==> config.mk <==
export PLATFORM = ihp-sg13g2
export DESIGN_NAME = sp_ram_clr
export DESIGN_NICKNAME = d
export VERILOG_FILES = /design/src/rtl/sp_ram_pkg.sv /design/src/rtl/sp_ram_rdpipe.sv /design/src/rtl/sp_ram_clr.sv
export SDC_FILE = /design/constraint.sdc
export NUM_CORES = 1
export LEC_CHECK = 0
export BUFFER_PORTS_ARGS = -buffer_cell sg13g2_buf_2
export CORE_MARGIN = 18
export CORE_UTILIZATION = 50
export DETAILED_ROUTE_END_ITERATION = 6
export PLACE_DENSITY = 0.72
export REMOVE_ABC_BUFFERS = 1
export SETUP_SLACK_MARGIN = 0.05
export SKIP_CTS_REPAIR_TIMING = 1
export SLEW_MARGIN = 20
export SYNTH_ARGS = -nofsm -noshare
export SYNTH_HDL_FRONTEND = slang
export SYNTH_SLANG_ARGS = --single-unit
==> constraint.sdc <==
create_clock -name clk -period 1.4 [get_ports clk]
set_clock_uncertainty 0.05 [all_clocks]
set_input_delay 0.28 -clock clk [delete_from_list [all_inputs] [get_ports clk]]
set_output_delay 0.28 -clock clk [all_outputs]
set_load 0.1 [all_outputs]
==> src/rtl/sp_ram_pkg.sv <==
// Shared types and constants for the clearable single-port RAM.
package sp_ram_pkg;

   typedef enum logic {
      ST_CLEAR = 1'b0,
      ST_IDLE  = 1'b1
   } state_t;

   localparam int RDW_FIRST_READ  = 0;
   localparam int RDW_FIRST_WRITE = 1;

endpackage

==> src/rtl/sp_ram_rdpipe.sv <==
// Read-data valid/data delay line, one or two register stages.
module sp_ram_rdpipe #(
   parameter int WIDTH      = 32,
   parameter int RD_LATENCY = 1
) (
   input  logic             clk,
   input  logic             rst,
   input  logic             in_valid,
   input  logic [WIDTH-1:0] in_data,
   input  logic             zero_s1,
   output logic             out_valid,
   output logic [WIDTH-1:0] out_data
);

   logic             v1;
   logic [WIDTH-1:0] d1;

   always_ff @(posedge clk or posedge rst) begin
      if (rst) begin
         v1 <= 1'b0;
         d1 <= '0;
      end else begin
         v1 <= in_valid;
         if (in_valid) begin
            d1 <= in_data;
         end else if (zero_s1) begin
            d1 <= '0;
         end
      end
   end

   generate
      if (RD_LATENCY == 2) begin : g_lat2
         logic             v2;
         logic [WIDTH-1:0] d2;

         // zero_s1 marks a stage-1 word whose address the sweep overwrites this edge
         always_ff @(posedge clk or posedge rst) begin
            if (rst) begin
               v2 <= 1'b0;
               d2 <= '0;
            end else begin
               v2 <= v1;
               d2 <= zero_s1 ? '0 : d1;
            end
         end

         assign out_valid = v2;
         assign out_data  = d2;
      end else begin : g_lat1
         assign out_valid = v1;
         assign out_data  = d1;
      end
   endgenerate

endmodule

==> src/rtl/sp_ram_clr.sv <==
// Single-port byte-writable RAM with a zeroing sweep after reset or on clr.
//
// state    | meaning
// ST_CLEAR | writing zero to mem[clr_cnt] each cycle, requests refused
// ST_IDLE  | accepting req; clr starts a sweep on the next edge
module sp_ram_clr
   import sp_ram_pkg::*;
#(
   parameter int DEPTH      = 16,
   parameter int WIDTH      = 32,
   parameter int RD_LATENCY = 1,
   parameter int RDW_MODE   = 0
) (
   input  logic                     clk,
   input  logic                     rst,
   input  logic                     req,
   input  logic                     we,
   input  logic [$clog2(DEPTH)-1:0] addr,
   input  logic [WIDTH/8-1:0]       be,
   input  logic [WIDTH-1:0]         wdata,
   input  logic                     clr,
   output logic                     ready,
   output logic                     busy,
   output logic [WIDTH-1:0]         rdata,
   output logic                     rvalid
);

   localparam int              AW        = $clog2(DEPTH);
   localparam int              NB        = WIDTH / 8;
   localparam logic [AW-1:0]   LAST_ADDR = AW'(DEPTH - 1);
   localparam bit              RDW_ZERO  = (RDW_MODE != RDW_FIRST_READ) && (RD_LATENCY == 2);

   state_t           state, state_nxt;
   logic [AW-1:0]    clr_cnt, clr_cnt_nxt;
   logic [WIDTH-1:0] mem [DEPTH];
   logic             wr_acc, rd_acc;
   logic             rd_pend;
   logic [AW-1:0]    rd_addr_q;
   logic             zero_s1;

   assign ready  = (state == ST_IDLE);
   assign busy   = (state == ST_CLEAR);
   assign wr_acc = req && ready && we;
   assign rd_acc = req && ready && !we;

   always_ff @(posedge clk or posedge rst) begin
      if (rst) begin
         state   <= ST_CLEAR;
         clr_cnt <= '0;
      end else begin
         state   <= state_nxt;
         clr_cnt <= clr_cnt_nxt;
      end
   end

   always_comb begin
      state_nxt   = state;
      clr_cnt_nxt = clr_cnt;
      case (state)
         ST_CLEAR: begin
            if (clr_cnt == LAST_ADDR) begin
               state_nxt   = ST_IDLE;
               clr_cnt_nxt = '0;
            end else begin
               clr_cnt_nxt = clr_cnt + AW'(1);
            end
         end
         ST_IDLE: begin
            clr_cnt_nxt = '0;
            if (clr) begin
               state_nxt = ST_CLEAR;
            end
         end
         default: begin
            state_nxt   = ST_CLEAR;
            clr_cnt_nxt = '0;
         end
      endcase
   end

   // No reset on the array: contents are only ever zeroed by the sweep.
   always_ff @(posedge clk) begin
      if (busy) begin
         mem[clr_cnt] <= '0;
      end else if (wr_acc) begin
         for (int i = 0; i < NB; i++) begin
            if (be[i]) begin
               mem[addr][8*i +: 8] <= wdata[8*i +: 8];
            end
         end
      end
   end

   always_ff @(posedge clk or posedge rst) begin
      if (rst) begin
         rd_pend   <= 1'b0;
         rd_addr_q <= '0;
      end else begin
         rd_pend <= rd_acc;
         if (rd_acc) begin
            rd_addr_q <= addr;
         end
      end
   end

   // Only a two-stage pipe can hold a read across a sweep write to its address.
   assign zero_s1 = RDW_ZERO && busy && rd_pend && (rd_addr_q == clr_cnt);

   sp_ram_rdpipe #(
      .WIDTH      (WIDTH),
      .RD_LATENCY (RD_LATENCY)
   ) u_rdpipe (
      .clk       (clk),
      .rst       (rst),
      .in_valid  (rd_acc),
      .in_data   (mem[addr]),
      .zero_s1   (zero_s1),
      .out_valid (rvalid),
      .out_data  (rdata)
   );

endmodule

==> results of run 1 <==
[worst max-delay path, stage by stage (launching register included)]
cell and delay [ns]:
dfrbpq_2 0.20, and3_2 0.18, nor2b_2 0.15, buf_8 0.11
mux2_2 0.22, buf_1 0.09, nand2_2 0.05, buf_2 0.11
mux2_1 0.17
[cell families (layout without fill, tap and decap cells)]
| logic type | count (synthesis) | in the layout | synth area share (%) |
|---|---|---|---|
| compound gates | 148 | 148 | 2.94 |
| buf+inv | 223 | 537 | 6.40 |
| flops | 550 | 550 | 56.4 |
| mux | 675 | 675 | 30.8 |
| simple gates | 175 | 175 | 3.40 |
| xor+xnor | 2 | 2 | 0.0607 |
| other cells | 1 | 512 | 0.0152 |
[metrics by stage]
stage	instances	setup TNS, ns	setup WS (ns)	area (µm²)
finish	2599	-0.628	-0.0408	59700
global route	2599	-9.67	-0.0880	59700
CTS	2571	-48.87	-0.275	58500
detailed placement	2473	-85.94	-0.338	54100
global placement	2472	-75.52	-0.226	54100
floorplan	2073	-373.14	-1.20	48500
[where the power goes]
part	internal (W)	switching, W
Clock	0.0101	0.00482
Sequential	0.0233	0.000588
Combinational	0.00442	0.00395
[worst max-delay path by stage]
stage	cells after the start	slack, ns	from	endpoint
floorplan	5	-1.20	ready	u_rdpipe.out_data[31]
global placement	9	-0.23	be[2]	mem[15][30]
detailed placement	9	-0.34	addr[0]	u_rdpipe.out_data[10]
CTS	4	-0.27	ready	busy
global route	8	-0.09	ready	mem[10][3]
finish	8	-0.04	ready	mem[10][29]
[state kept, by name, summed over array words and instances, names as in the netlist]
register / flops
u_rdpipe.out_data: 32
clr_cnt: 4
u_rdpipe.out_valid: 1
ready: 1
mem: 512
[final cells by class]
type                    count  area [µm²]  share of cell area, %
clock inverters             1        7.26                 0.0122
repair buffers            428        6610                   11.1
tie cells                 512        3720                   6.23
flip-flops and latches    550       26900                   45.2
inverters                  11        65.3                  0.110
clock buffers              97        4400                   7.38
multi-input cells        1000       17900                   30.0
[per-layer routing]
metal   part of all wire, %  GRT usage [%]  vias up
Metal3                   45           16.5      248
Metal5               0.0098              0        -
Metal4                  2.2          0.188        2
Metal2                   53           24.0     7330
Metal1                    -              -     8129
[cells in the mapped netlist]
cell | instances | area share [%]
nor4_1 | 1 | 0.023
nor2b_2 | 1 | 0.027
mux2_2 | 6 | 0.25
dfrbpq_1 | 550 | 56
tiehi | 1 | 0.015
nand2_1 | 13 | 0.20
buf_1 | 24 | 0.36
or2_1 | 2 | 0.038
nand4_1 | 1 | 0.023
nor3_1 | 2 | 0.038
nand3b_1 | 1 | 0.027
a22oi_1 | 32 | 0.73
a21oi_1 | 48 | 0.91
a21o_1 | 1 | 0.027
nand2b_1 | 19 | 0.36
inv_2 | 1 | 0.015
buf_2 | 83 | 1.6
xor2_1 | 2 | 0.061
nor4_2 | 3 | 0.14
o21ai_1 | 67 | 1.3
and2_1 | 52 | 0.99
buf_8 | 60 | 3.0
buf_4 | 45 | 1.4
mux4_1 | 124 | 9.9
nor3_2 | 5 | 0.17
nor2_1 | 40 | 0.61
mux2_1 | 545 | 21
nand2_2 | 24 | 0.55
inv_1 | 10 | 0.11
nor2b_1 | 3 | 0.057
nand3_1 | 7 | 0.13
and3_2 | 1 | 0.027
==> out/metrics.cfg, run 1 <==
[grt]
gr-total-overflow=0
grtUsageTotal_pct=10.0
grt_start_max_net_pins=17
grt_pass1_wl_mm=136
antenna_found_initial=0
grt_pass1_vias=17283

[placement]
dp_hpwl_mm=66.5
port_buffers=79
gp_congestion=0.493

[sta]
whs_ns=0.167
rsz0062_at_grt=yes
drv_fanout=1
clock.fmax_ghz=0.694
relSlewSlack_pct=86.9
finalHoldViolCount=0
tightest_slew_ns=0.328
setup_viol=32
fin_crit_ns=1.44
fin_crit_sh_pct=103
slew_violations=0
fin_ws_ns=-0.0408

[floorplanning]
dieArea_um2=119000
start_util_pct=50.6
rows=81
io_pins=80
fp.dieH_um=345
coreArea_um2=94500
num_tap_cells=0
die_width_um=345

[clock_tree]
clock_latency_ns=0.33
root_buffer=buf_16
cts_tree=built
numCtsBuffers=86
clkSinkCount=550
clock_path_buffers=3
htree_levels=4
cts.clk_slew.worst_paths_ns=0.02

[drt]
wl_metal3_mm=41.5
drt_pass1_iterations=5
drc=0
metal4WireLength_mm=2.07
wl_metal2_mm=48.6
via_count=15709
postRouteAntennaNets=0
drt-initial-drc-count=667
wl_per_cell_um=35.5
routed_wl_mm=92.2
vias_per_cell=6.04

[yosys]
syn_inst=1774
syn_avg_cell_area_um2=26.9
synth_warnings=1
synth-seq-cells=550
yosysUniqueCellTypes=32
syn_area_um2=47800
seq_area_frac_synth_pct=56.4

[worst_hold_path]
holdPathEnd=ready
min_path_cells=3
min_from=clr
hold_path_class=in -> reg

[worst_setup_path]
reg2regPathDepth=8
cp.arrival_ns=1.60
path_max_fanout=8
startpoint_type=flip-flop
endpoint_kind=flip-flop
path_class=reg -> reg
timing.rr.start=ready
r2r-end=mem[10][29]
regToRegSetupSlack_ns=-0.04
critPathRequiredTime_ns=1.56

[layout]
drive_gt1_share_pct=20.5
final_util_pct=63.1
n_antenna_cell=0
fin_nets=2634
synthToLayoutAreaGrowth_pct=24.8
final_common_cell=dfrbpq_1
num-fill-cells=4184
layout_common_cells=548 x dfrbpq_1, 545 x mux2_1, 512 x tiehi

[run_status]
status=finished, violations left
failed_checks=fanout limit, setup timing

[pwr]
p_leak_nw=2700
total_power_w=0.0471
peakVddDrop_uv=13900
power_density_nw_per_um2=790

[job]
maxCapViolations=0

Power figures use the tool's default switching activity.
==> run 2: changes to the inputs <==
Settings changed: CTS_BUF_LIST from default to sg13g2_buf_8, GPL_TIMING_DRIVEN from default to 1.
==> run 2 against run 1 <==
- the flow still finishes with violations (fanout limit, setup timing)
- global-route usage is 0.14 points lower
- first-iteration DRC count down 5.5%
- clock-buffer cell count unchanged
- design area shrank 4.1%
==> out/metrics.cfg, run 2 (synthesis gave the netlist of run 1 again) <==
[run_status]
status=finished, violations left
failed_checks=fanout limit, setup timing

[worst_setup_path]
crit_slowest_cell=mux2_2
path_class=reg -> reg
startpoint_type=flip-flop
critical_path.cell_chain=and3_2 -> nor2b_2 -> buf_8 -> mux2_2 -> nand2_2 -> buf_8 -> mux2_1
critPathRequiredTime_ns=1.58  ; +0.02 ns
path_max_fanout=8  ; unchanged
reg2regPathDepth=7  ; -1
r2r-end=mem[10][16]
regToRegSetupSlack_ns=-0.05  ; about the same
cp_common_cell=buf_8
cp.arrival_ns=1.64  ; +0.04 ns
endpoint_kind=flip-flop
timing.rr.start=ready
critPathMaxStageDelay_ns=0.24  ; +0.02 ns

[pwr]
clkPwrFrac_pct=22.0  ; -9.6 points
sw_frac_of_total_pct=20.5  ; +0.68 points
total_power_w=0.0411  ; -13%
p_leak_nw=2770  ; +2.5%
seqPwrFrac_pct=57.9  ; +7.2 points
power_density_nw_per_um2=719  ; -9.0%
peakVddDrop_uv=10300  ; -26%
p_sw_w=0.00845  ; -9.7%
power_frac_comb_pct=20.0  ; +2.2 points
p_int_w=0.0327  ; -13%

[sta]
tightest_slew_ns=0.344  ; +0.0160 ns
rsz0062_at_grt=yes
fin_ws_ns=-0.0526  ; -0.0118 ns
clock.fmax_ghz=0.688  ; -0.81%
fin_crit_sh_pct=104  ; +0.84 points
drv_fanout=1  ; unchanged
relSlewSlack_pct=86.3  ; -0.64 points
fin_crit_ns=1.45  ; +0.0118 ns
final.setup.tns_ns=-0.702  ; -0.0738 ns
setup_viol=46  ; +44%
finalHoldViolCount=0  ; unchanged
slew_violations=0  ; unchanged

[drt]
maxUsedRoutingLayer=Metal5
drt-initial-drc-count=630  ; -5.5%
drt_pass1_iterations=5  ; unchanged
postRouteAntennaNets=0  ; unchanged
drc=0  ; unchanged
wl_per_cell_um=35.1  ; -1.2%
vias_per_cell=6.01  ; -0.60%
routed_wl_mm=90.6  ; -1.7%
wl_metal3_mm=41.4  ; -0.22%
via_count=15531  ; -1.1%
metal4WireLength_mm=1.83  ; -12%
wl_metal2_mm=47.4  ; -2.5%

[clock_tree]
htree_levels=4  ; unchanged
clock_latency_ns=0.36  ; +0.03 ns
root_buffer=buf_8
cts_tree=built
cts.clk_slew.worst_paths_ns=0.03  ; about the same
numCtsBuffers=86  ; unchanged
clock_path_buffers=3  ; unchanged
clkSinkCount=550  ; unchanged

[floorplanning]
dieArea_um2=119000  ; unchanged
coreArea_um2=94500  ; unchanged
die_width_um=345  ; unchanged
num_tap_cells=0  ; unchanged
start_util_pct=50.6  ; unchanged
fp.dieH_um=345  ; unchanged
io_pins=80  ; unchanged
rows=81  ; unchanged

[worst_hold_path]
hold_path_class=in -> reg
holdPathEnd=ready
min_path_cells=3  ; unchanged
min_from=clr

[grt]
grtUsageTotal_pct=9.86  ; -0.14 points
grt_pass1_wl_mm=135  ; -1.2%
grt_start_max_net_pins=17  ; unchanged
gr-total-overflow=0  ; unchanged
grt_pass1_vias=17232  ; -0.30%
antenna_found_initial=0  ; unchanged

[layout]
final_common_cell=dfrbpq_1
layout_common_cells=549 x dfrbpq_1, 545 x mux2_1, 512 x tiehi
drive_gt1_share_pct=19.8  ; -0.70 points
fin_nets=2620  ; -0.53%
largest_reg_flops=512  ; unchanged
top_register=mem
synthToLayoutAreaGrowth_pct=19.6
n_antenna_cell=0  ; unchanged
design_area_um2=57200  ; -4.1%

[placement]
post-place-ws_ns=-0.338  ; unchanged
place_area_um2=54100  ; unchanged
port_buffers=79  ; unchanged
gp_congestion=0.493  ; unchanged
dp_hpwl_mm=66.5  ; unchanged

[job]
maxCapViolations=0  ; unchanged

[run 2: how the worst max path moves through the flow]
stage | slack [ns] | endpoint | startpoint | depth (start not counted)
final | -0.05 | mem[10][16] | ready | 7
after global routing | -0.11 | mem[10][16] | ready | 7
after CTS | -0.29 | busy | ready | 4
after detailed placement | -0.34 | u_rdpipe.out_data[10] | addr[0] | 9
after global placement | -0.23 | mem[15][30] | be[2] | 9
after floorplan | -1.20 | u_rdpipe.out_data[31] | ready | 5
[run 2: power groups by stage]
| stage | combinational (W) | sequential (W) | clock, W |
|---|---|---|---|
| 2_1_floorplan | 0.00413 | 0.0246 | 0 |
| 6_report | 0.00825 | 0.0238 | 0.00906 |
| 5_1_grt | 0.00867 | 0.0239 | 0.00967 |
| 3_5_place_dp | 0.00805 | 0.0241 | 0 |
| 4_1_cts | 0.00809 | 0.0238 | 0.00911 |
| 3_3_place_gp | 0.00797 | 0.0240 | 0 |
[run 2: worst max-delay path, delay by kind of cell (launching register included)]
kind,cells,cell delay (ns)
buf+inv,2,0.22
flops,1,0.20
mux,2,0.41
simple gates,3,0.42
[run 2: layout make-up]
cell class	count	area (µm²)
Clock inverter	1	7.26
Sequential cell	550	26900
Timing Repair Buffer	414	6300
Tie cell	512	3720
Multi-Input combinational cell	1000	17900
Inverter	11	63.5
Fill cell	4421	37300
Clock buffer	97	2290
[run 2: per-stage QoR]
| step | hold WS (ns) | cells | util, % |
|---|---|---|---|
| after global routing | 0.0895 | 2585 | 60.5 |
| final | 0.126 | 2585 | 60.5 |
| after CTS | 0.0998 | 2571 | 59.7 |
| after floorplan | 0.247 | 2073 | - |
| after detailed placement | 0.259 | 2473 | 57.3 |
| after global placement | 0.257 | 2472 | 57.3 |
[run 2: metal layers]
layer	up-vias	track usage, %
Metal5	-	0
Metal4	2	0.315
Metal3	222	16.5
Metal2	7211	23.2
Metal1	8096	-
